This design was run with modified .lib files in place of the original ASAP7 PDK's. Gate delays, capacitances and power were changed (see the excerpt below), so these are not the results of the original ASAP7. The PDK's .lef, .gds and wire RC files are unchanged.

**src/rtl/enc_seq_if.sv**
```systemverilog
// Handshake bundle for enc_seq: vector input channel, index output channel and busy flag.
// The DUT attaches through the slave modport; the producer/consumer side uses master.
interface enc_seq_if #(
   parameter int N = 16
);
   localparam int W = $clog2(N);

   logic         i_in_vld;
   logic [N-1:0] i_in_vec;
   logic         o_in_rdy;
   logic         o_out_vld;
   logic [W-1:0] o_out_idx;
   logic         o_out_last;
   logic         i_out_rdy;
   logic         o_busy;

   modport master (
      output i_in_vld,
      output i_in_vec,
      output i_out_rdy,
      input  o_in_rdy,
      input  o_out_vld,
      input  o_out_idx,
      input  o_out_last,
      input  o_busy
   );

   modport slave (
      input  i_in_vld,
      input  i_in_vec,
      input  i_out_rdy,
      output o_in_rdy,
      output o_out_vld,
      output o_out_idx,
      output o_out_last,
      output o_busy
   );
endinterface

```
**src/rtl/enc_seq.sv**
```systemverilog
// Sequential bit-vector to binary encoder: walks the set bits of an accepted vector, lowest first.
// Optional macro ENC_SEQ_PIPE_EN lets the next vector enter on the same edge as the last index leaves.
module enc_seq #(
   parameter int N = 16
) (
   input  logic    i_clk,
   input  logic    i_arst_n,
   enc_seq_if.slave bus
);
   localparam int W = $clog2(N);
   localparam logic [N-1:0] ONE = {{(N-1){1'b0}}, 1'b1};

   typedef enum logic {
      IDLE = 1'b0,
      ITER = 1'b1
   } state_t;

   state_t       state;
   state_t       next_state;
   logic [N-1:0] pnd;
   logic [N-1:0] next_pnd;
   logic [W-1:0] low_idx;
   logic         single;

   // Priority encoder on the registered pending mask; highest index scanned first so the lowest wins.
   always_comb begin
      low_idx = '0;
      for (int i = N - 1; i >= 0; i--) begin
         if (pnd[i]) low_idx = W'(i);
      end
   end

   assign single = (pnd != '0) && ((pnd & (pnd - ONE)) == '0);

   always_ff @(posedge i_clk or negedge i_arst_n) begin
      if (!i_arst_n) begin
         state <= IDLE;
         pnd   <= '0;
      end else begin
         state <= next_state;
         pnd   <= next_pnd;
      end
   end

   // Retiring an index clears the lowest set bit, which is exactly the one being presented.
   always_comb begin
      next_state     = state;
      next_pnd       = pnd;
      bus.o_in_rdy   = 1'b0;
      bus.o_out_vld  = 1'b0;
      bus.o_out_idx  = '0;
      bus.o_out_last = 1'b0;
      bus.o_busy     = 1'b0;
      case (state)
         IDLE: begin
            bus.o_in_rdy = 1'b1;
            if (bus.i_in_vld && (bus.i_in_vec != '0)) begin
               next_pnd   = bus.i_in_vec;
               next_state = ITER;
            end
         end
         ITER: begin
            bus.o_out_vld  = 1'b1;
            bus.o_busy     = 1'b1;
            bus.o_out_idx  = low_idx;
            bus.o_out_last = single;
`ifdef ENC_SEQ_PIPE_EN
            bus.o_in_rdy   = bus.i_out_rdy & single;
`endif
            if (bus.i_out_rdy) begin
               next_pnd = pnd & (pnd - ONE);
               if (single) begin
                  next_state = IDLE;
`ifdef ENC_SEQ_PIPE_EN
                  if (bus.i_in_vld) begin
                     next_pnd   = bus.i_in_vec;
                     next_state = (bus.i_in_vec != '0) ? ITER : IDLE;
                  end
`endif
               end
            end
         end
         default: begin
            next_state = IDLE;
            next_pnd   = '0;
         end
      endcase
   end
endmodule

```
**src/flat_wrapper.sv**
```systemverilog
// flat-port wrapper written by rule: the top's interface ports become plain ports
module enc_seq_flat 
#(
   parameter int N = 16
)
  (i_clk, i_arst_n, bus_i_in_vld, bus_i_in_vec, bus_i_out_rdy, bus_o_in_rdy, bus_o_out_vld, bus_o_out_idx, bus_o_out_last, bus_o_busy);
  enc_seq_if #(.N(N)) bus_i ();
  input  logic i_clk;
  input  logic i_arst_n;
  input wire logic [$bits(bus_i.i_in_vld)-1:0] bus_i_in_vld;
  input wire logic [$bits(bus_i.i_in_vec)-1:0] bus_i_in_vec;
  input wire logic [$bits(bus_i.i_out_rdy)-1:0] bus_i_out_rdy;
  output wire logic [$bits(bus_i.o_in_rdy)-1:0] bus_o_in_rdy;
  output wire logic [$bits(bus_i.o_out_vld)-1:0] bus_o_out_vld;
  output wire logic [$bits(bus_i.o_out_idx)-1:0] bus_o_out_idx;
  output wire logic [$bits(bus_i.o_out_last)-1:0] bus_o_out_last;
  output wire logic [$bits(bus_i.o_busy)-1:0] bus_o_busy;
  assign bus_i.i_in_vld = bus_i_in_vld;
  assign bus_i.i_in_vec = bus_i_in_vec;
  assign bus_i.i_out_rdy = bus_i_out_rdy;
  assign bus_o_in_rdy = bus_i.o_in_rdy;
  assign bus_o_out_vld = bus_i.o_out_vld;
  assign bus_o_out_idx = bus_i.o_out_idx;
  assign bus_o_out_last = bus_i.o_out_last;
  assign bus_o_busy = bus_i.o_busy;
  enc_seq #(.N(N)) u_core (.i_clk(i_clk), .i_arst_n(i_arst_n), .bus(bus_i));
endmodule
```
**config.mk**
```make
export PLATFORM = asap7
export DESIGN_NAME = enc_seq_flat
export DESIGN_NICKNAME = d
export VERILOG_FILES = /design/src/rtl/enc_seq_if.sv /design/src/rtl/enc_seq.sv /design/src/flat_wrapper.sv
export SDC_FILE = /design/constraint.sdc
export NUM_CORES = 1
export LEC_CHECK = 0
export BUFFER_PORTS_ARGS = -buffer_cell BUFx4_ASAP7_75t_R
export CORE_MARGIN = 0.5
export CORE_UTILIZATION = 25
export CORNER = WC
export CTS_CLUSTER_SIZE = 40
export DETAILED_ROUTE_END_ITERATION = 12
export GPL_ROUTABILITY_DRIVEN = 0
export HOLD_SLACK_MARGIN = 12.0
export PLACE_DENSITY_LB_ADDON = 0.2
export SLEW_MARGIN = 20
export SYNTH_ARGS = -nofsm -noshare
export SYNTH_HDL_FRONTEND = slang
export SYNTH_SLANG_ARGS = --single-unit
export WC_NLDM_LIB_FILES = /design/modified/asap7sc7p5t_AO_RVT_SS_nldm_211120.lib /design/modified/asap7sc7p5t_INVBUF_RVT_SS_nldm_220122.lib /design/modified/asap7sc7p5t_OA_RVT_SS_nldm_211120.lib /design/modified/asap7sc7p5t_SIMPLE_RVT_SS_nldm_211120.lib /design/modified/asap7sc7p5t_SEQ_RVT_SS_nldm_220123.lib
```
**constraint.sdc**
```tcl
# times in ps, capacitances in fF
create_clock -name i_clk -period 320 [get_ports i_clk]
set_input_delay 32 -clock i_clk [delete_from_list [all_inputs] [get_ports i_clk]]
set_output_delay 32 -clock i_clk [all_outputs]
set_load 1 [all_outputs]
```
**asap7_excerpts/config.mk**
```make
# Some lines of asap7/config.mk
# The design's config.mk overrides what is set with ?=.
export DONT_USE_CELLS          = *x1p*_ASAP7* *xp*_ASAP7*
export DONT_USE_CELLS          += SDF* ICG*
export MIN_ROUTING_LAYER       ?= M2
export MIN_CLK_ROUTING_LAYER   ?= M4
export MAX_ROUTING_LAYER       ?= M7
```
**asap7_excerpts/tech.lef**
```lef
# Some lines of asap7/lef/asap7_tech_1x_201209.lef
LAYER M2
  TYPE ROUTING ;
  DIRECTION HORIZONTAL ;
  WIDTH 0.018 ;
  PITCH 0.045 0.036 ;
END M2
LAYER M3
  TYPE ROUTING ;
  DIRECTION VERTICAL ;
  PITCH 0.036 ;
  WIDTH 0.018 ;
END M3
LAYER M4
  TYPE ROUTING ;
  DIRECTION HORIZONTAL ;
  PITCH 0.048 ;
  WIDTH 0.024 ;
END M4
LAYER M5
  TYPE ROUTING ;
  DIRECTION VERTICAL ;
  PITCH 0.048 ;
  WIDTH 0.024 ;
END M5
LAYER M6
  TYPE ROUTING ;
  DIRECTION HORIZONTAL ;
  PITCH 0.064 ;
  WIDTH 0.032 ;
END M6
LAYER M7
  TYPE ROUTING ;
  DIRECTION VERTICAL ;
  PITCH 0.064 ;
  WIDTH 0.032 ;
  TYPE ROUTING ;
  DIRECTION VERTICAL ;
END M7
# Some lines of asap7/lef/asap7sc7p5t_28_R_1x_220121a.lef
SITE asap7sc7p5t
  CLASS CORE ;
  SIZE 0.054 BY 0.270 ;
END asap7sc7p5t
```
**asap7_excerpts/setRC.tcl**
```tcl
# Some lines of asap7/setRC.tcl
# Resistance in kohm and capacitance in fF, per um of wire. Final timing uses extracted values instead.
set_layer_rc -layer M2 -resistance 4.62311E-02 -capacitance 1.84542E-01
set_layer_rc -layer M3 -resistance 3.63251E-02 -capacitance 1.53955E-01
set_layer_rc -layer M4 -resistance 2.03083E-02 -capacitance 1.89434E-01
set_layer_rc -layer M5 -resistance 1.93005E-02 -capacitance 1.71593E-01
set_layer_rc -layer M6 -resistance 1.18619E-02 -capacitance 1.76146E-01
set_layer_rc -layer M7 -resistance 1.25311E-02 -capacitance 1.47030E-01
set_wire_rc -signal -resistance 3.23151E-02 -capacitance 1.73323E-01
set_wire_rc -clock -resistance 5.13971E-02 -capacitance 1.44549E-01
```
**asap7_excerpts/modified/cells.lib**
```liberty
/* modified .lib: these are not the original PDK's values */
/* Excerpt of the modified library that the flow read. Cells: for some kinds of gate, the type with
   the most total area after synthesis of run 1. It also covers part of the worst setup path after
   synthesis of run 1. Some of that path's arcs have their delay table, with only the index points
   near the path's slews and loads. Further tables are examples, with their first few index points
   only. All files have the units and conditions of the first. Everything else is left out. */
/* /design/modified/asap7sc7p5t_AO_RVT_SS_nldm_211120.lib (modified) */
library (asap7sc7p5t_AO_RVT_SS_nldm_211120) {
  delay_model : table_lookup;
  capacitive_load_unit (1,ff);
  leakage_power_unit : "1pW";
  time_unit : "1ps";
  voltage_unit : "1V";
  input_threshold_pct_fall : 50;
  input_threshold_pct_rise : 50;
  nom_voltage : 0.63;
  output_threshold_pct_fall : 50;
  output_threshold_pct_rise : 50;
  slew_lower_threshold_pct_fall : 10;
  slew_lower_threshold_pct_rise : 10;
  slew_upper_threshold_pct_fall : 90;
  slew_upper_threshold_pct_rise : 90;
  lu_table_template (delay_template_7x7_x1) {
    variable_1 : input_net_transition;
    variable_2 : total_output_net_capacitance;
  }
  power_lut_template (power_template_7x7_x1) {
    variable_1 : input_transition_time;
    variable_2 : total_output_net_capacitance;
  }
  cell (AO21x1_ASAP7_75t_R) {
    area : 0.08748;
    leakage_power () {
      value : 1388.15;
    }
    pin (Y) {
      direction : output;
      function : "(A1 * A2) + (B)";
      max_capacitance : 46.08;
      internal_power () {
        related_pin : "B";
        when : "(!A1 * !A2)";
        rise_power (power_template_7x7_x1) {
          index_1 ("5, 10, 20");
          index_2 ("0.72, 1.44");
          values ( \
            "0.0487148, 0.0503128", \
            "0.0473037, 0.0489636", \
            "0.0447092, 0.0461779" \
          );
        }
      }
    }
    pin (A1) {
      direction : input;
      capacitance : 0.375589;
      rise_capacitance : 0.375589;
      fall_capacitance : 0.370154;
    }
    pin (A2) {
      direction : input;
      capacitance : 0.385624;
      rise_capacitance : 0.38545;
      fall_capacitance : 0.385624;
    }
    pin (B) {
      direction : input;
      capacitance : 0.386273;
      rise_capacitance : 0.383499;
      fall_capacitance : 0.386273;
    }
  }
  cell (AO21x2_ASAP7_75t_R) {
    area : 0.10206;
    pin (Y) {
      direction : output;
      function : "(A1 * A2) + (B)";
      max_capacitance : 92.16;
      timing () {
        related_pin : "A2";
        timing_sense : positive_unate;
        timing_type : combinational;
        cell_rise (delay_template_7x7_x1) {
          index_1 ("10, 20, 40");
          index_2 ("1.44, 2.88");
          values ( \
            "29.0106, 34.4641", \
            "32.0724, 37.4534", \
            "38.0059, 43.363" \
          );
        }
      }
    }
    pin (A1) {
      direction : input;
      capacitance : 0.375916;
      rise_capacitance : 0.375916;
      fall_capacitance : 0.370858;
    }
    pin (A2) {
      direction : input;
      capacitance : 0.386671;
      rise_capacitance : 0.386671;
      fall_capacitance : 0.386595;
    }
    pin (B) {
      direction : input;
      capacitance : 0.38711;
      rise_capacitance : 0.38437;
      fall_capacitance : 0.38711;
    }
  }
}
/* /design/modified/asap7sc7p5t_INVBUF_RVT_SS_nldm_220122.lib (modified) */
library (asap7sc7p5t_INVBUF_RVT_SS_nldm_211120) {
  lu_table_template (delay_template_7x7_x1) {
    variable_1 : input_net_transition;
    variable_2 : total_output_net_capacitance;
  }
  power_lut_template (power_template_7x7_x1) {
    variable_1 : input_transition_time;
    variable_2 : total_output_net_capacitance;
  }
  cell (BUFx2_ASAP7_75t_R) {
    area : 0.0729;
    leakage_power () {
      value : 1942.48;
    }
    pin (Y) {
      direction : output;
      function : "A";
      max_capacitance : 92.16;
      internal_power () {
        related_pin : "A";
        rise_power (power_template_7x7_x1) {
          index_1 ("5, 10");
          index_2 ("1.44, 2.88, 5.76");
          values ( \
            "0.12461, 0.130286, 0.134727", \
            "0.122887, 0.128373, 0.132862" \
          );
        }
      }
    }
    pin (A) {
      direction : input;
      capacitance : 0.359615;
      rise_capacitance : 0.359615;
      fall_capacitance : 0.359526;
    }
  }
  cell (BUFx6f_ASAP7_75t_R) {
    area : 0.1458;
    pin (Y) {
      direction : output;
      function : "A";
      max_capacitance : 184.32;
      timing () {
        related_pin : "A";
        timing_sense : positive_unate;
        timing_type : combinational;
        cell_rise (delay_template_7x7_x1) {
          index_1 ("5, 10, 20, 40");
          index_2 ("2.88, 5.76");
          values ( \
            "18.0695, 21.4027", \
            "19.7432, 23.1332", \
            "22.9595, 26.2649", \
            "28.7578, 32.0422" \
          );
        }
      }
    }
    pin (A) {
      direction : input;
      capacitance : 0.79466;
      rise_capacitance : 0.79466;
      fall_capacitance : 0.793794;
    }
  }
  cell (INVx1_ASAP7_75t_R) {
    area : 0.04374;
    leakage_power () {
      value : 608.156;
    }
    pin (Y) {
      direction : output;
      function : "!A";
      max_capacitance : 46.08;
      timing () {
        related_pin : "A";
        timing_sense : negative_unate;
        timing_type : combinational;
        cell_rise (delay_template_7x7_x1) {
          index_1 ("5, 10, 20");
          index_2 ("0.72, 1.44, 2.88");
          values ( \
            "9.04179, 13.3072, 21.7296", \
            "10.652, 14.9468, 23.3789", \
            "13.8411, 18.2262, 26.6772" \
          );
        }
      }
    }
    pin (A) {
      direction : input;
      capacitance : 0.399349;
      rise_capacitance : 0.399349;
      fall_capacitance : 0.398897;
    }
  }
}
/* /design/modified/asap7sc7p5t_OA_RVT_SS_nldm_211120.lib (modified) */
library (asap7sc7p5t_OA_RVT_SS_nldm_211120) {
  lu_table_template (delay_template_7x7_x1) {
    variable_1 : input_net_transition;
    variable_2 : total_output_net_capacitance;
  }
  cell (OAI21x1_ASAP7_75t_R) {
    area : 0.11664;
    leakage_power () {
      value : 1202.8;
    }
    pin (Y) {
      direction : output;
      function : "(!A1 * !A2) + (!B)";
      max_capacitance : 46.08;
      timing () {
        related_pin : "A1";
        timing_sense : negative_unate;
        timing_type : combinational;
        cell_rise (delay_template_7x7_x1) {
          index_1 ("5, 10");
          index_2 ("0.72, 1.44, 2.88");
          values ( \
            "10.8807, 14.2476, 20.8779", \
            "11.8965, 15.2474, 21.9254" \
          );
        }
      }
    }
    pin (A1) {
      direction : input;
      capacitance : 0.884286;
      rise_capacitance : 0.884286;
      fall_capacitance : 0.875893;
    }
    pin (A2) {
      direction : input;
      capacitance : 0.751956;
      rise_capacitance : 0.751956;
      fall_capacitance : 0.750349;
    }
    pin (B) {
      direction : input;
      capacitance : 1.0041;
      rise_capacitance : 1.00331;
      fall_capacitance : 1.0041;
    }
  }
}
/* /design/modified/asap7sc7p5t_SIMPLE_RVT_SS_nldm_211120.lib (modified) */
library (asap7sc7p5t_SIMPLE_RVT_SS_nldm_211120) {
  lu_table_template (delay_template_7x7_x1) {
    variable_1 : input_net_transition;
    variable_2 : total_output_net_capacitance;
  }
  cell (AND3x1_ASAP7_75t_R) {
    area : 0.08748;
    leakage_power () {
      value : 1447.49;
    }
    pin (Y) {
      direction : output;
      function : "(A * B * C)";
      max_capacitance : 46.08;
    }
    pin (A) {
      direction : input;
      capacitance : 0.510261;
      rise_capacitance : 0.508753;
      fall_capacitance : 0.510261;
    }
    pin (B) {
      direction : input;
      capacitance : 0.475354;
      rise_capacitance : 0.475354;
      fall_capacitance : 0.466845;
    }
    pin (C) {
      direction : input;
      capacitance : 0.474619;
      rise_capacitance : 0.474619;
      fall_capacitance : 0.464466;
    }
  }
  cell (AND4x1_ASAP7_75t_R) {
    area : 0.10206;
    pin (Y) {
      direction : output;
      function : "(A * B * C * D)";
      max_capacitance : 46.08;
      timing () {
        related_pin : "D";
        timing_sense : positive_unate;
        timing_type : combinational;
        cell_rise (delay_template_7x7_x1) {
          index_1 ("10, 20, 40");
          index_2 ("0.72, 1.44, 2.88");
          values ( \
            "38.7374, 44.3935, 53.9715", \
            "40.3924, 46.0635, 55.6195", \
            "43.3181, 48.9592, 58.4864" \
          );
        }
      }
    }
    pin (A) {
      direction : input;
      capacitance : 0.514347;
      rise_capacitance : 0.513735;
      fall_capacitance : 0.514347;
    }
    pin (B) {
      direction : input;
      capacitance : 0.475175;
      rise_capacitance : 0.475175;
      fall_capacitance : 0.466983;
    }
    pin (C) {
      direction : input;
      capacitance : 0.471797;
      rise_capacitance : 0.471797;
      fall_capacitance : 0.46218;
    }
    pin (D) {
      direction : input;
      capacitance : 0.489627;
      rise_capacitance : 0.489627;
      fall_capacitance : 0.478766;
    }
  }
  cell (AND4x2_ASAP7_75t_R) {
    area : 0.11664;
    pin (Y) {
      direction : output;
      function : "(A * B * C * D)";
      max_capacitance : 92.16;
      timing () {
        related_pin : "C";
        timing_sense : positive_unate;
        timing_type : combinational;
        cell_rise (delay_template_7x7_x1) {
          index_1 ("20, 40, 80, 160");
          index_2 ("1.44, 2.88");
          values ( \
            "47.7279, 54.1564", \
            "51.1593, 57.5968", \
            "57.5561, 64.0764", \
            "68.0551, 74.7927" \
          );
        }
      }
      timing () {
        related_pin : "D";
        timing_sense : positive_unate;
        timing_type : combinational;
        cell_rise (delay_template_7x7_x1) {
          index_1 ("10, 20, 40");
          index_2 ("1.44, 2.88, 5.76, 11.52");
          values ( \
            "46.4471, 52.888, 63.3753, 81.314", \
            "48.1256, 54.5584, 65.0711, 83.0007", \
            "51.0847, 57.5308, 68.0107, 85.945" \
          );
        }
      }
    }
    pin (A) {
      direction : input;
      capacitance : 0.513284;
      rise_capacitance : 0.512903;
      fall_capacitance : 0.513284;
    }
    pin (B) {
      direction : input;
      capacitance : 0.474435;
      rise_capacitance : 0.474435;
      fall_capacitance : 0.465566;
    }
    pin (C) {
      direction : input;
      capacitance : 0.47106;
      rise_capacitance : 0.47106;
      fall_capacitance : 0.461348;
    }
    pin (D) {
      direction : input;
      capacitance : 0.487496;
      rise_capacitance : 0.487496;
      fall_capacitance : 0.47668;
    }
  }
  cell (AND5x1_ASAP7_75t_R) {
    area : 0.11664;
    pin (Y) {
      direction : output;
      function : "(A * B * C * D * E)";
      max_capacitance : 368.64;
      timing () {
        related_pin : "A";
        timing_sense : positive_unate;
        timing_type : combinational;
        cell_rise (delay_template_7x7_x1) {
          index_1 ("10, 20");
          index_2 ("5.76, 11.52");
          values ( \
            "74.1868, 107.071", \
            "76.0927, 108.982" \
          );
        }
      }
    }
    pin (A) {
      direction : input;
      capacitance : 0.447352;
      rise_capacitance : 0.445728;
      fall_capacitance : 0.447352;
    }
    pin (B) {
      direction : input;
      capacitance : 0.40277;
      rise_capacitance : 0.40277;
      fall_capacitance : 0.393973;
    }
    pin (C) {
      direction : input;
      capacitance : 0.401539;
      rise_capacitance : 0.401539;
      fall_capacitance : 0.391172;
    }
    pin (D) {
      direction : input;
      capacitance : 0.401271;
      rise_capacitance : 0.401271;
      fall_capacitance : 0.391481;
    }
    pin (E) {
      direction : input;
      capacitance : 0.436629;
      rise_capacitance : 0.436629;
      fall_capacitance : 0.424706;
    }
  }
  cell (MAJx2_ASAP7_75t_R) {
    area : 0.13122;
    leakage_power () {
      value : 3282.59;
    }
    pin (Y) {
      direction : output;
      function : "(A * B) + (A * C) + (B * C)";
      max_capacitance : 92.16;
      timing () {
        related_pin : "A";
        timing_sense : positive_unate;
        timing_type : combinational;
        cell_rise (delay_template_7x7_x1) {
          index_1 ("5, 10");
          index_2 ("1.44, 2.88");
          values ( \
            "16.1721, 19.1757", \
            "16.9501, 19.9453" \
          );
        }
      }
    }
    pin (A) {
      direction : input;
      capacitance : 0.528086;
      rise_capacitance : 0.527814;
      fall_capacitance : 0.528086;
    }
    pin (B) {
      direction : input;
      capacitance : 0.993918;
      rise_capacitance : 0.985938;
      fall_capacitance : 0.993918;
    }
    pin (C) {
      direction : input;
      capacitance : 0.83849;
      rise_capacitance : 0.83849;
      fall_capacitance : 0.836868;
    }
  }
  cell (NAND2x1_ASAP7_75t_R) {
    area : 0.08748;
    leakage_power () {
      value : 1285.07;
    }
    pin (Y) {
      direction : output;
      function : "(!A) + (!B)";
      max_capacitance : 46.08;
      timing () {
        related_pin : "A";
        timing_sense : negative_unate;
        timing_type : combinational;
        cell_rise (delay_template_7x7_x1) {
          index_1 ("5, 10");
          index_2 ("0.72, 1.44, 2.88");
          values ( \
            "13.1337, 17.2982, 25.4518", \
            "14.5763, 18.7766, 26.964" \
          );
        }
      }
    }
    pin (A) {
      direction : input;
      capacitance : 0.850907;
      rise_capacitance : 0.850907;
      fall_capacitance : 0.821026;
    }
    pin (B) {
      direction : input;
      capacitance : 0.850488;
      rise_capacitance : 0.850404;
      fall_capacitance : 0.850488;
    }
  }
  cell (NOR2x1_ASAP7_75t_R) {
    area : 0.08748;
    leakage_power () {
      value : 1704.19;
    }
    pin (Y) {
      direction : output;
      function : "(!A * !B)";
      max_capacitance : 46.08;
      timing () {
        related_pin : "A";
        timing_sense : negative_unate;
        timing_type : combinational;
        cell_rise (delay_template_7x7_x1) {
          index_1 ("5, 10, 20");
          index_2 ("0.72, 1.44");
          values ( \
            "7.25124, 9.6693", \
            "8.09994, 10.5359", \
            "9.56914, 12.0233" \
          );
        }
      }
    }
    pin (A) {
      direction : input;
      capacitance : 0.761566;
      rise_capacitance : 0.739605;
      fall_capacitance : 0.761566;
    }
    pin (B) {
      direction : input;
      capacitance : 0.77408;
      rise_capacitance : 0.77408;
      fall_capacitance : 0.772684;
    }
  }
  cell (OR5x1_ASAP7_75t_R) {
    area : 0.11664;
    leakage_power () {
      value : 838.041;
    }
    pin (Y) {
      direction : output;
      function : "(A) + (B) + (C) + (D) + (E)";
      max_capacitance : 46.08;
      timing () {
        related_pin : "A";
        timing_sense : positive_unate;
        timing_type : combinational;
        cell_rise (delay_template_7x7_x1) {
          index_1 ("5, 10");
          index_2 ("0.72, 1.44, 2.88");
          values ( \
            "17.333, 21.0502, 27.9943", \
            "18.645, 22.3657, 29.3186" \
          );
        }
      }
    }
    pin (A) {
      direction : input;
      capacitance : 0.468566;
      rise_capacitance : 0.468566;
      fall_capacitance : 0.466547;
    }
    pin (B) {
      direction : input;
      capacitance : 0.421697;
      rise_capacitance : 0.415648;
      fall_capacitance : 0.421697;
    }
    pin (C) {
      direction : input;
      capacitance : 0.420198;
      rise_capacitance : 0.412324;
      fall_capacitance : 0.420198;
    }
    pin (D) {
      direction : input;
      capacitance : 0.42144;
      rise_capacitance : 0.412165;
      fall_capacitance : 0.42144;
    }
    pin (E) {
      direction : input;
      capacitance : 0.45752;
      rise_capacitance : 0.447285;
      fall_capacitance : 0.45752;
    }
  }
  cell (TIEHIx1_ASAP7_75t_R) {
    area : 0.04374;
    leakage_power () {
      value : 0.925386;
    }
    pin (H) {
      direction : output;
      function : "1";
    }
  }
}
/* /design/modified/asap7sc7p5t_SEQ_RVT_SS_nldm_220123.lib (modified) */
library (asap7sc7p5t_SEQ_RVT_SS_nldm_220123) {
  lu_table_template (delay_template_7x7) {
    variable_1 : input_net_transition;
    variable_2 : total_output_net_capacitance;
  }
  power_lut_template (passive_power_template_7x1) {
    variable_1 : input_transition_time;
  }
  cell (DFFASRHQNx1_ASAP7_75t_R) {
    area : 0.37908;
    leakage_power () {
      value : 4244.65;
    }
    pin (QN) {
      direction : output;
      function : "IQN";
      max_capacitance : 46.08;
      timing () {
        related_pin : "CLK";
        timing_sense : non_unate;
        timing_type : rising_edge;
        cell_rise (delay_template_7x7) {
          index_1 ("5, 10");
          index_2 ("0.72, 1.44");
          values ( \
            "44.4925, 49.2897", \
            "45.5793, 50.3852" \
          );
        }
      }
    }
    pin (CLK) {
      direction : input;
      capacitance : 0.321147;
      rise_capacitance : 0.321147;
      fall_capacitance : 0.320713;
      internal_power () {
        when : "(!D * !RESETN * !SETN * !QN)";
        rise_power (passive_power_template_7x1) {
          index_1 ("5, 10, 20");
          values ( \
            "0.114625, 0.113776, 0.112431" \
          );
        }
      }
    }
    pin (D) {
      direction : input;
      capacitance : 0.39058;
      rise_capacitance : 0.39058;
      fall_capacitance : 0.386053;
    }
    pin (RESETN) {
      direction : input;
      capacitance : 0.520979;
      rise_capacitance : 0.520979;
      fall_capacitance : 0.518789;
    }
    pin (SETN) {
      direction : input;
      capacitance : 0.759543;
      rise_capacitance : 0.759543;
      fall_capacitance : 0.759166;
    }
    ff (IQN,IQNN) {
      clear : "!SETN";
      clocked_on : "CLK";
      next_state : "!D";
      preset : "!RESETN";
    }
  }
}
```
Results with the modified .lib:
# Word level (Yosys, flattened, before mapping)
# Index checks and enable logic that the tools add are counted.
dict set report totals {
  ram_bits 0
  output_inout_bits 8
  input_bits 20
  latch_bits 0
  ff_bits 17
  mem_bits_ro 0
  wordCells 40
  mem_count 0
}
dict set report classes {
  eq_ne 2
  bitwise_logic 2
  shift 0
  add_sub_neg 1
  n_reduce_logical 6
  n_lt_le_gt_ge 0
  n_mux 27
  div_mod_pow 0
  multipliers 0
}
# cell n
set ops {}
lappend ops {{two-way mux 4 bit} 17}
lappend ops {{two-way mux 16 bit} 2}
lappend ops {{one-hot mux 16 bit (2 select lines)} 1}
lappend ops {{nonzero test 16 bit} 2}
lappend ops {{bitwise AND 16 bit} 1}
lappend ops {{logical NOT 16 bit} 1}
lappend ops {{subtractor 16 x 1 -> 16 bit, second input constant} 1}
lappend ops {{two-way mux 1 bit} 6}
lappend ops {{logical AND 1 bit} 2}
lappend ops {{inequality test 2 x 1 -> 1 bit, second input constant} 1}
lappend ops {{inequality test 2 bit, second input constant} 1}
lappend ops {{one-hot mux 1 bit (2 select lines)} 1}
lappend ops {{AND reduction 2 bit} 1}
lappend ops {{inverter 1 bit} 1}

# Depth between registers and ports, before layout
# Gate-level depths: netlist of run 1.
dict set report depth {
  ltp_word 17
  ltp_mapped 9
}

# Worst setup path after synthesis of run 1
# OpenSTA, ideal clock, no wires.
dict set report synth_timing {
  path_kind {register to output}
  startpoint {register u_core.pnd[4]}
  endpoint {output port bus_o_out_last}
  arrival_time_ps 319.0
  path_stages_with_launch 8
  path_buffers 2
  path_slack_ps -31.0
  cell_sequence {DFFASRHQNx1 BUFx6f AND4x2 AND4x2 AO21x2 AND5x1 AND4x1 BUFx6f}
}
dict set report synth_between {
  elab_chain_len 5
  word_cells_on_any_way 6
}
# element line
set synth_rtl {}
lappend synth_rtl {{start: declaration} enc_seq.sv:20} ;# logic [N-1:0] pnd;
lappend synth_rtl {{start signal: assignment} enc_seq.sv:41} ;# pnd <= next_pnd;
lappend synth_rtl {{subtractor 16 x 1 -> 16 bit} enc_seq.sv:33} ;# assign single = (pnd != '0) && ((pnd & (pnd - ONE)) == '0);
lappend synth_rtl {{bitwise AND 16 bit} enc_seq.sv:33}
lappend synth_rtl {{logical NOT 16 bit} enc_seq.sv:33}
lappend synth_rtl {{logical AND 1 bit *} enc_seq.sv:33}
lappend synth_rtl {{two-way mux 1 bit *} enc_seq.sv:54} ;# case (state)
lappend synth_rtl {{end: declaration} flat_wrapper.sv:16} ;# output wire logic [$bits(bus_i.o_out_last)-1:0] bus_o_out_last;
# Mark *: on every way between the ends. The rest lies on a longest branch, timed or not.

# Worst setup path after layout of run 1
dict set report layout_timing {
  startpoint {register u_core.pnd[2]}
  endpoint {output port bus_o_out_last}
}
# The elaborated chain is that of the path after synthesis.

# Use of the excerpt's cells after synthesis of run 1
# cell n total_area_um2
set synth_cells_by_type {}
lappend synth_cells_by_type {DFFASRHQNx1 17 6.444}
lappend synth_cells_by_type {AO21x1 23 2.012}
lappend synth_cells_by_type {BUFx2 23 1.677}
lappend synth_cells_by_type {OAI21x1 10 1.166}
lappend synth_cells_by_type {BUFx6f 7 1.021}
lappend synth_cells_by_type {AND3x1 8 0.700}
lappend synth_cells_by_type {NAND2x1 8 0.700}
lappend synth_cells_by_type {NOR2x1 6 0.525}
lappend synth_cells_by_type {INVx1 10 0.437}
lappend synth_cells_by_type {AND4x1 4 0.408}
lappend synth_cells_by_type {AND4x2 3 0.350}
lappend synth_cells_by_type {MAJx2 2 0.262}
lappend synth_cells_by_type {OR5x1 2 0.233}
lappend synth_cells_by_type {AND5x1 1 0.117}
lappend synth_cells_by_type {AO21x2 1 0.102}
lappend synth_cells_by_type {TIEHIx1 1 0.044}
lappend synth_cells_by_type {{other types (12)} 41 4.651}
lappend synth_cells_by_type {total 167 20.849}

# Worst setup path after synthesis of run 1, arc by arc
# OpenSTA, ideal clock, no wires.
dict set report synth_path_start {
  path_kind {register to output}
  launch_clock_arrival_ps 0.0
}
# cell pins edge_in_out input_slew_ps load_cap_fF cell_delay_ps
set synth_arcs {}
lappend synth_arcs {DFFASRHQNx1 CLK->QN rise->rise 0.0 0.79 43.9}
lappend synth_arcs {BUFx6f A->Y rise->rise 18.4 4.22 24.0}
lappend synth_arcs {AND4x2 D->Y rise->rise 14.4 4.24 58.6}
lappend synth_arcs {AND4x2 C->Y rise->rise 40.2 1.61 51.9}
lappend synth_arcs {AO21x2 A2->Y rise->rise 24.0 1.22 32.4}
lappend synth_arcs {AND5x1 A->Y rise->rise 16.5 0.49 45.3}
lappend synth_arcs {AND4x1 D->Y rise->rise 19.4 0.79 40.9}
lappend synth_arcs {BUFx6f A->Y rise->rise 21.0 1.82 22.0}
dict set report synth_capture {
  arrival_time_ps 319.0
  required_ps 288.0
  path_slack_ps -31.0
}

Results with the modified .lib:
==> summary.md, run 1 <==
| Metric | Value |
|---|---|
| Reg2Reg Depth | 8 |
| Number of fill cells | 416 |
| M3 wire length | 235 µm |
| PD cells | 15700 nW/µm² |
| Setup crit end kind | primary output |
| NumNets Final | 237 |
| Switching share of power | 38.1% |
| Reg power frac | 10.6% |
| Critical-path maximum fanout | 6 |
| Die Ht | 10.1 µm |
| Full die area | 103 µm² |
| Detailed placement HPWL | 381 µm |
| Crit Reg-Reg Startpoint | u_core.pnd[2] |
| CTS Buf Count | 3 |
| Setup WS post-layout | -83.7 ps |
| Routed M2 length | 206 µm |
| First-pass GRT wire length | 770 µm |
| M4 routed WL | 20 µm |
| Worst hold start | bus_i_in_vld |
| DRT iter0 DRCs | 24 |
| WL/cell | 1.68 µm |
| Slew @ Worst Pin | 48.1 ps |
| Clock power share | 4.8% |
| Pleak | 343 nW |
| I/O pin count | 28 |
| Final Hold Fails | 0 |
| Synth Instances | 167 |
| Grt ovf | 0 |
| Clk_skew | 4.29 ps |
| Port bufs | 27 |
| Initial core utilization | 25.8% |
| Netlist cell types | 28 |
| Clock Latency Late Sink | 53 ps |
| CTS tree | built |
| Total Routing Usage GR | 6.17% |
| Class of the tightest hold or removal check | input port to flip-flop |
| Synth Area per Inst | 0.125 µm² |
| Gate power share | 84.6% |
| Vias per cell | 5.86 |
| Sequential fraction of the synthesis area | 30.9% |
| Hold depth | 3 |
| Area occupied by registers | 6.44 µm² |
| CP required | 288 ps |
| Ys Warns | 1 |
| CTS clock-pin slew for the worst setup and hold paths | 34 ps |
| Critical path type | flip-flop to primary output |
| Largest net degree at the start of global routing | 22 |
| Worst slew margin | 85.0% |
| First drt pass iteration count | 3 |
| N_diodes | 0 |
| Number of global-route vias before repair | 1572 |
| Sw power | 172 µW |
| Post-DRT Antenna Nets | 0 |
| Share of cells above drive strength 1 | 44.0% |
| Row count | 33 |
| Fin Hold WS | 16.8 ps |
| Highest clock rate | 2480 MHz |
| Internal | 279 µW |
| Run status | finished with violations |
| CTS Buffer Depth | 2 |
| Cell Area, Synth | 20.8 µm² |
| Fin util | 35.6% |
| FF-to-FF setup slack | -11 ps |
| Non-Filler Instances | 282 |
| Placed insts | 270 |
| Crit share post-route | 126% |
| Fin crit period | 404 ps |
| Peak supply drop | 0.00331 V |
| CORE AREA | 80.8 µm² |
| H-tree Lvls | 1 |
| Routed vias | 1652 |
| Area occupied by multi-input gates | 11.0 µm² |
| Reg2reg end | u_core.state |
| CP startpoint kind | flip-flop |
| Arrival time at the worst endpoint | 372 ps |
| Area Overhead vs Synth | 37.9% |
| Final setup viols | 3 |
| Register bit total from synthesis | 17 |
| Dpl ws | -32.9 ps |
| Die Wd | 10.1 µm |
| Clock Sinks | 17 |
| RSZ-0062 raised after global routing | true |
| Count of final max-slew check failures | 0 |
| DRT Wirelength | 474 µm |
| Tot Pwr | 452 µW |
| Root buf cell | BUFx2 |
| Failing checks | negative setup slack |
| Min-Delay Endpoint | u_core.state |
| Max-cap viol count | 0 |
| DRC violations left | 0 |
registers in the layout, indices dropped and copies added, names as in the netlist:
name and count:
u_core.pnd 16, u_core.state 1
critical path: stages (launching register included):
cell,delay [ps]
DFFASRHQNx1,55
AND4x1,42
BUFx6f,25
AND4x2,45
AO21x2,32
AND5x1,46
AND4x1,47
BUFx6f,26
stage by stage:
step | setup TNS (ps) | cell area [µm²]
final | -111 | 28.8
after global routing | -149 | 28.8
after CTS | -123 | 28.6
after detailed placement | -193 | 27.3
after global placement | -175 | 27.3
after floorplan | -35.9 | 21.9
how the worst max path moves through the flow:
stage	startpoint	to	cells past startpoint	slack, ps
after global placement	u_core.pnd[2]	bus_o_out_last	7	-32
final	u_core.pnd[2]	bus_o_out_last	7	-84
after global routing	u_core.pnd[3]	bus_o_out_last	7	-97
after CTS	u_core.pnd[1]	bus_o_out_last	7	-89
after floorplan	u_core.pnd[3]	bus_o_out_last	8	-25
after detailed placement	u_core.pnd[3]	bus_o_out_last	7	-33
power by group through the flow:
stage	logic, mW	registers (mW)	clock network [mW]
2_1_floorplan	0.245	0.0506	0
3_3_place_gp	0.351	0.0487	0
3_5_place_dp	0.348	0.0489	0
4_1_cts	0.379	0.0482	0.0229
5_1_grt	0.401	0.0495	0.0240
6_report	0.382	0.0480	0.0216
what timing repair did:
item | in CTS | in global routing
cloned | 0 | 0
pin swaps | 9 | 3
endpoints found under the setup margin | 5 | 4
gates resized for setup | 10 | 2
hold endpoints to repair | 18 | 0
hold buffers | 4 | 0
setup buffers | 4 | 1
cell usage in the layout (no fill, tap or decap):
cell type and instances:
AND2x2 3, AND2x4 2, AND3x1 8, AND3x4 1, AND4x1 4, AND4x2 3
AND5x1 1, AO21x1 23, AO21x2 1, AO22x1 7, AOI21x1 6, AOI22x1 1
BUFx2 8, BUFx4 23, BUFx6f 36, DFFASRHQNx1 17, INVx1 9, INVx3 1
MAJx2 2, NAND2x1 8, NOR2x1 6, OA211x2 6, OA21x2 6, OA22x2 2
OAI21x1 10, OR2x2 1, OR4x1 2, OR5x1 2, TIEHIx1 17
metal layers:
metal | vias up | part of all wire (%) | global-route usage (%)
M5 | 0 | 2.5 | 1.90
M1 | 652 | - | -
M2 | 911 | 43 | 15.2
M6 | 0 | 0 | 0
M7 | - | 0 | 0
M4 | 23 | 4.2 | 0.974
M3 | 66 | 50 | 12.0
Yosys cell counts:
| library cell | n | area share [%] |
|---|---|---|
| AND2x2 | 5 | 2.1 |
| AND3x1 | 8 | 3.4 |
| AND3x2 | 1 | 0.49 |
| AND4x1 | 4 | 2.0 |
| AND4x2 | 3 | 1.7 |
| AND5x1 | 1 | 0.56 |
| AO21x1 | 23 | 9.7 |
| AO21x2 | 1 | 0.49 |
| AO22x1 | 7 | 4.4 |
| AOI21x1 | 6 | 3.4 |
| AOI22x1 | 1 | 0.70 |
| BUFx2 | 23 | 8.0 |
| BUFx4 | 1 | 0.49 |
| BUFx4f | 3 | 1.7 |
| BUFx6f | 7 | 4.9 |
| DFFASRHQNx1 | 17 | 31 |
| INVx1 | 10 | 2.1 |
| MAJx2 | 2 | 1.3 |
| NAND2x1 | 8 | 3.4 |
| NOR2x1 | 6 | 2.5 |
| OA211x2 | 6 | 3.4 |
| OA21x2 | 6 | 2.9 |
| OA22x2 | 2 | 1.4 |
| OAI21x1 | 10 | 5.6 |
| OR2x2 | 1 | 0.42 |
| OR4x1 | 2 | 0.98 |
| OR5x1 | 2 | 1.1 |
| TIEHIx1 | 1 | 0.21 |
cell families (layout without fill, tap and decap cells):
group,count (synthesis),in the layout,share of synthesized area (%)
other,1,17,0.210
and+or+nand+nor,41,41,18.5
buffers and inverters,44,77,17.2
adders and majority gates,2,2,1.26
AOI/OAI and AO/OA,62,62,31.9
DFF,17,17,30.9
area by class of cell:
class	instances	area share, %
clock buffers	4	1.01
repair buffers	63	27.4
well taps	66	6.69
multi-input cells	105	38.2
inverters	10	1.62
flip-flops and latches	17	22.4
tie cells	17	2.59
No activity file was read; power rests on OpenSTA's default activity.
==> inputs of run 2 (changes only) <==
--- a/config.mk
+++ b/config.mk
@@ -6,6 +6,8 @@
 export NUM_CORES = 1
 export LEC_CHECK = 0
 export BUFFER_PORTS_ARGS = -buffer_cell BUFx4_ASAP7_75t_R
+export CELL_PAD_IN_SITES_DETAIL_PLACEMENT = 0
+export CELL_PAD_IN_SITES_GLOBAL_PLACEMENT = 1
 export CORE_MARGIN = 0.5
 export CORE_UTILIZATION = 25
 export CORNER = WC
Results with the modified .lib:
==> summary.md, run 2 (synthesis gave the netlist of run 1 again) <==
| Metric | Value |
|---|---|
| Delay-heaviest family, CP | simple AND/OR/NAND/NOR gates |
| Buffers plus inverters on the worst setup path | 2 (unchanged) |
| Max-cap viol count | 0 (unchanged) |
| First drt pass iteration count | 2 (-1) |
| First-pass GRT wire length | 789 µm (+2.5%) |
| Detailed placement HPWL | 396 µm (+3.9%) |
| Number of fill cells | 393 (-5.5%) |
| CTS Buf Count | 3 (unchanged) |
| Post-DRT Antenna Nets | 0 (unchanged) |
| Peak supply drop | 0.00385 V (+16%) |
| RSZ-0062 raised after global routing | true |
| CTS clock-pin slew for the worst setup and hold paths | 35 ps (about the same) |
| CTS tree | built |
| NumNets Final | 237 (unchanged) |
| Vias per cell | 5.98 (+2.1%) |
| Class of the tightest hold or removal check | input port to flip-flop |
| Full die area | 103 µm² (unchanged) |
| FF-to-FF setup slack | -11 ps (about the same) |
| Initial core utilization | 25.8% (unchanged) |
| Grt ovf | 0 (unchanged) |
| Clock Latency Late Sink | 54 ps (about the same) |
| CORE AREA | 80.8 µm² (unchanged) |
| Crit Reg-Reg Startpoint | u_core.pnd[2] |
| Root buf cell | BUFx2 |
| Critical-path maximum fanout | 7 (+1) |
| Placed inst area | 27.3 µm² (unchanged) |
| H-tree Lvls | 1 (unchanged) |
| Cell Chain, Critical Path | AND4x1 -> BUFx6f -> AND4x2 -> AO21x2 -> AND5x1 -> AND4x2 -> BUFx6f |
| Largest regs | u_core.pnd: 16 flops, u_core.state: 1 flops |
| Hold depth | 3 (unchanged) |
| Row count | 33 (unchanged) |
| Area Overhead vs Synth | 38.7% |
| Final setup viols | 5 (+2) |
| PD cells | 16000 nW/µm² (+1.6%) |
| Commonest non-fill, non-tap cells in the layout | BUFx6f (36), AO21x1 (23), BUFx4 (23), DFFASRHQNx1 (17), TIEHIx1 (17) |
| Tot Pwr | 462 µW (+2.3%) |
| Non-Filler Instances | 282 (unchanged) |
| Crit path depth | 7 (unchanged) |
| Count of final max-slew check failures | 0 (unchanged) |
| Area occupied by registers | 6.44 µm² (unchanged) |
| DRT Wirelength | 498 µm (+5.1%) |
| Most flops, register | u_core.pnd |
| Most common cell after layout, fill and taps aside | BUFx6f |
| I/O pin count | 28 (unchanged) |
| Max stage delay on crit path | 55 ps (about the same) |
| Critical path type | flip-flop to primary output |
| Setup WS post-layout | -84.0 ps (-0.258 ps) |
| WL/cell | 1.77 µm (+5.1%) |
| N_diodes | 0 (unchanged) |
| Worst hold start | bus_i_in_vld |
| Reg2Reg Depth | 8 (unchanged) |
| Slew @ Worst Pin | 49.9 ps (+1.80 ps) |
| Failing checks | negative setup slack |
| CP required | 288 ps (about the same) |
| Highest clock rate | 2480 MHz (about the same) |
| Final Hold Fails | 0 (unchanged) |
| Final Instance Area | 28.9 µm² (+0.61%) |
| Setup crit end kind | primary output |
| Setup TNS | -125 ps (-14.4 ps) |
| Die Ht | 10.1 µm (unchanged) |
| Total Routing Usage GR | 6.30% (+0.13 points) |
| Clock Sinks | 17 (unchanged) |
| Routed vias | 1687 (+2.1%) |
| Reg2reg end | u_core.state |
| Clk_skew | 4.79 ps (+0.495 ps) |
| Run status | finished with violations |
| Number of global-route vias before repair | 1674 (+6.5%) |
| Crit share post-route | 126% (about the same) |
| Port bufs | 27 (unchanged) |
| Critical path's slowest cell | DFFASRHQNx1 |
| CTS Buffer Depth | 2 (unchanged) |
| Largest net degree at the start of global routing | 22 (unchanged) |
| Min-Delay Endpoint | u_core.state |
| Largest register FFs | 16 (unchanged) |
| Area occupied by multi-input gates | 11.0 µm² (+0.13%) |
| DRC violations left | 0 (unchanged) |
| Placed insts | 270 (unchanged) |
| Fin crit period | 404 ps (+0.258 ps) |
| Arrival time at the worst endpoint | 372 ps (about the same) |
| Share of cells above drive strength 1 | 44.0% (unchanged) |
| DRT iter0 DRCs | 36 (+50%) |
| CP startpoint kind | flip-flop |
| Die Wd | 10.1 µm (unchanged) |
| Pleak | 347 nW (+1.3%) |
| Worst slew margin | 84.4% (-0.56 points) |
-- run 2: changes by cell type in the layout (fill, tap and decap cells not counted) --
cell,before,now
INVx1,9,10
INVx3,1,0
BUFx2,8,7
BUFx12f,0,1
AND4x1,4,3
AND4x2,3,4
-- run 2: metrics by stage --
step                worst slack [ps]  utilization, %  hold WS [ps]
floorplan                      -24.6               -          15.3
global placement               -32.8            33.7          53.0
detailed placement             -37.4            33.7          53.7
CTS                            -92.6            35.4          12.0
global route                   -95.3            35.8          15.6
finish                         -84.0            35.8          16.1
-- run 2: worst max-delay path by stage --
stage / slack [ps] / startpoint / end
finish: -84 / u_core.pnd[2] / bus_o_out_last
global route: -95 / u_core.pnd[2] / bus_o_out_last
CTS: -93 / u_core.pnd[1] / bus_o_out_last
detailed placement: -37 / u_core.pnd[2] / bus_o_out_last
global placement: -33 / u_core.pnd[2] / bus_o_out_last
floorplan: -25 / u_core.pnd[3] / bus_o_out_last
-- run 2: layout make-up --
class	instances	share of cell area (%)
multi-input combinational	105	38.1
timing repair buffer	63	27.9
sequential	17	22.3
tap	66	6.65
tie	17	2.57
inverter	10	1.51
clock buffer	4	1.01
-- run 2: power breakdown --
part	leakage [nW]	internal, mW	switching (mW)
combinational	306	0.240	0.151
clock	3.88	0.00902	0.0134
sequential	37.3	0.0365	0.0117
total	347	0.285	0.176
-- run 2: per-layer routing --
metal / wire length, µm / track usage, % / vias up
M1: - / - / 652
M2: 199 / 13.5 / 949
M3: 265 / 13.8 / 62
M4: 16 / 0.934 / 24
M5: 17 / 2.02 / 0
M6: 0 / 0 / 0
M7: 0 / 0 / -
-- run 2: timing repair --
action	in CTS	in global routing
setup buffers	4	1
hold buffers	2	1
resized for setup	10	2
pin swaps	7	3
endpoints found under the setup margin	4	5
endpoints found under the hold margin	18	8
-- run 2: worst min-delay path, delay by kind of cell --
kind | cells | cell delay [ps]
buffers and inverters | 1 | 30
AO/OA/AOI/OAI | 2 | 22
==> inputs of run 3 (changes only) <==
--- a/config.mk
+++ b/config.mk
@@ -5,7 +5,7 @@
 export SDC_FILE = /design/constraint.sdc
 export NUM_CORES = 1
 export LEC_CHECK = 0
-export BUFFER_PORTS_ARGS = -buffer_cell BUFx4_ASAP7_75t_R
+export BUFFER_PORTS_ARGS = -buffer_cell BUFx2_ASAP7_75t_R
 export CELL_PAD_IN_SITES_DETAIL_PLACEMENT = 0
 export CELL_PAD_IN_SITES_GLOBAL_PLACEMENT = 1
 export CORE_MARGIN = 0.5
@@ -16,6 +16,7 @@
 export GPL_ROUTABILITY_DRIVEN = 0
 export HOLD_SLACK_MARGIN = 12.0
 export PLACE_DENSITY_LB_ADDON = 0.2
+export SETUP_SLACK_MARGIN = 30.0
 export SLEW_MARGIN = 20
 export SYNTH_ARGS = -nofsm -noshare
 export SYNTH_HDL_FRONTEND = slang
Results with the modified .lib:
==> summary.md, run 3 (synthesis gave the netlist of run 1 again) <==
| Metric | Value |
|---|---|
| Run status | finished with violations |
| Failing checks | negative setup slack |
| First-pass GRT wire length | 803 µm (+1.8%) |
| Count of final max-slew check failures | 0 (unchanged) |
| Final Instance Area | 30.2 µm² (+4.5%) |
| Placed inst area | 26.3 µm² (-3.4%) |
| Share of cells above drive strength 1 | 49.6% (+5.6 points) |
| Area occupied by registers | 6.44 µm² (unchanged) |
| Number of fill cells | 413 (+5.1%) |
| Total Routing Usage GR | 6.35% (+0.050 points) |
| Hold depth | 3 (unchanged) |
| Clk_skew | 4.21 ps (-0.582 ps) |
| Placed insts | 269 (-0.37%) |
| CTS Buffer Depth | 2 (unchanged) |
| Root buf cell | BUFx2 |
| Highest clock rate | 2500 MHz (+1.1%) |
| Port bufs | 27 (unchanged) |
| Critical path type | flip-flop to primary output |
| Arrival time at the worst endpoint | 368 ps (-4 ps) |
| Reg2Reg Depth | 7 (-1) |
| CP startpoint kind | flip-flop |
| Number of global-route vias before repair | 1744 (+4.2%) |
| Die Wd | 10.1 µm (unchanged) |
| Vias per cell | 5.86 (-2.0%) |
| PD cells | 15500 nW/µm² (-2.8%) |
| Row count | 33 (unchanged) |
| Crit share post-route | 125% (-1.4 points) |
| Initial core utilization | 25.8% (unchanged) |
| Largest net degree at the start of global routing | 22 (unchanged) |
| Class of the tightest hold or removal check | input port to flip-flop |
| Non-Filler Instances | 300 (+6.4%) |
| Area occupied by multi-input gates | 11.3 µm² (+2.6%) |
| CTS Buf Count | 3 (unchanged) |
| CP required | 288 ps (about the same) |
| H-tree Lvls | 1 (unchanged) |
| Most flops, register | u_core.pnd |
| Setup WS post-layout | -79.6 ps (+4.42 ps) |
| CTS tree | built |
| Critical-path maximum fanout | 3 (-4) |
| Full die area | 103 µm² (unchanged) |
| Largest register FFs | 16 (unchanged) |
| Area Overhead vs Synth | 45.0% |
| Post-DRT Antenna Nets | 0 (unchanged) |
| I/O pin count | 28 (unchanged) |
| Setup TNS | -102 ps (+23.6 ps) |
| CTS clock-pin slew for the worst setup and hold paths | 34 ps (about the same) |
| Largest regs | u_core.pnd: 16 flops, u_core.state: 1 flops |
| Final Hold Fails | 0 (unchanged) |
| Commonest non-fill, non-tap cells in the layout | BUFx2 (40), BUFx6f (40), AO21x1 (23), DFFASRHQNx1 (17), TIEHIx1 (17) |
| Final setup viols | 4 (-1) |
| Grt ovf | 0 (unchanged) |
| Peak supply drop | 0.00357 V (-7.2%) |
| DRC violations left | 0 (unchanged) |
| Routed vias | 1758 (+4.2%) |
| Slew @ Worst Pin | 88.3 ps (+38.5 ps) |
| Clock Latency Late Sink | 54 ps (about the same) |
| Fin crit period | 400 ps (-4.42 ps) |
| NumNets Final | 255 (+7.6%) |
| Clock Sinks | 17 (unchanged) |
| Pleak | 362 nW (+4.2%) |
| First drt pass iteration count | 2 (unchanged) |
| Die Ht | 10.1 µm (unchanged) |
| Setup crit end kind | primary output |
| Worst slew margin | 72.4% (-12 points) |
| WL/cell | 1.66 µm (-5.8%) |
| RSZ-0062 raised after global routing | true |
| DRT Wirelength | 499 µm (+0.20%) |
| N_diodes | 0 (unchanged) |
| Fin util | 37.4% (+1.6 points) |
| DRT iter0 DRCs | 36 (unchanged) |
| Max-cap viol count | 0 (unchanged) |
| CORE AREA | 80.8 µm² (unchanged) |
| Detailed placement HPWL | 385 µm (-2.6%) |
run 3: cell count changes in the layout (fill, tap and decap cells not counted):
cell	delta
BUFx6f	+4
AND3x1	-1
AND3x4	+1
BUFx4	-23
AND5x1	-1
BUFx2	+33
AND5x2	+1
INVx1	-1
INVx2	+1
BUFx3	+4
run 3: area by class of cell:
| cell class | instances | area share [%] |
|---|---|---|
| multi-input combinational | 105 | 37.4 |
| timing repair buffer | 81 | 30.0 |
| sequential | 17 | 21.3 |
| tap | 66 | 6.37 |
| tie | 17 | 2.46 |
| inverter | 10 | 1.50 |
| clock buffer | 4 | 0.965 |
run 3: repair_timing:
action,4_1_cts,5_1_grt
setup endpoints to repair,9,10
cloned,0,0
hold buffers,13,3
pin swaps,8,19
setup buffers,4,7
hold endpoints to repair,28,3
gates resized for setup,11,6
run 3: worst paths after layout:
check	from	endpoint	slack (ps)
max reg2reg	u_core.pnd[7]	u_core.state	-4
min reg2reg	u_core.pnd[15]	u_core.pnd[15]	80
min in group asynchronous	i_arst_n	u_core.pnd[1]	16
min	bus_i_out_rdy	u_core.state	15
max	u_core.pnd[7]	bus_o_out_last	-80
max in group asynchronous	i_arst_n	u_core.pnd[7]	284
run 3: layer usage:
metal  wire (µm)  vias to the layer above  part of all wire, %  GRT usage (%)
M4            22                       27                  4.4           1.14
M2           202                      967                   40           14.1
M1             -                      688                    -              -
M7             0                        -                    0              0
M6             0                        0                    0              0
M3           259                       76                   52           13.6
M5            14                        0                  2.8           1.81
run 3: critical path, stage by stage, from the launching register on:
cell and delay (ps):
DFFASRHQNx1 56, AND4x2 54, AND4x2 47, AO21x2 34, AND5x2 52, AND4x1 44
BUFx3 27
run 3: through the flow:
| stage | hold slack (ps) | power (mW) | worst slack, ps |
|---|---|---|---|
| 2_1_floorplan | 15.3 | 0.300 | -24.6 |
| 3_3_place_gp | 54.4 | 0.380 | -29.0 |
| 3_5_place_dp | 55.1 | 0.381 | -36.6 |
| 4_1_cts | 12.1 | 0.444 | -90.0 |
| 5_1_grt | 12.4 | 0.492 | -94.8 |
| 6_report | 15.1 | 0.469 | -79.6 |
run 3: power by group:
group | switching [mW] | total [mW] | internal, mW
Combinational | 0.155 | 0.399 | 0.243
Clock | 0.0131 | 0.0221 | 0.00901
Sequential | 0.0117 | 0.0483 | 0.0365
Total | 0.180 | 0.469 | 0.289
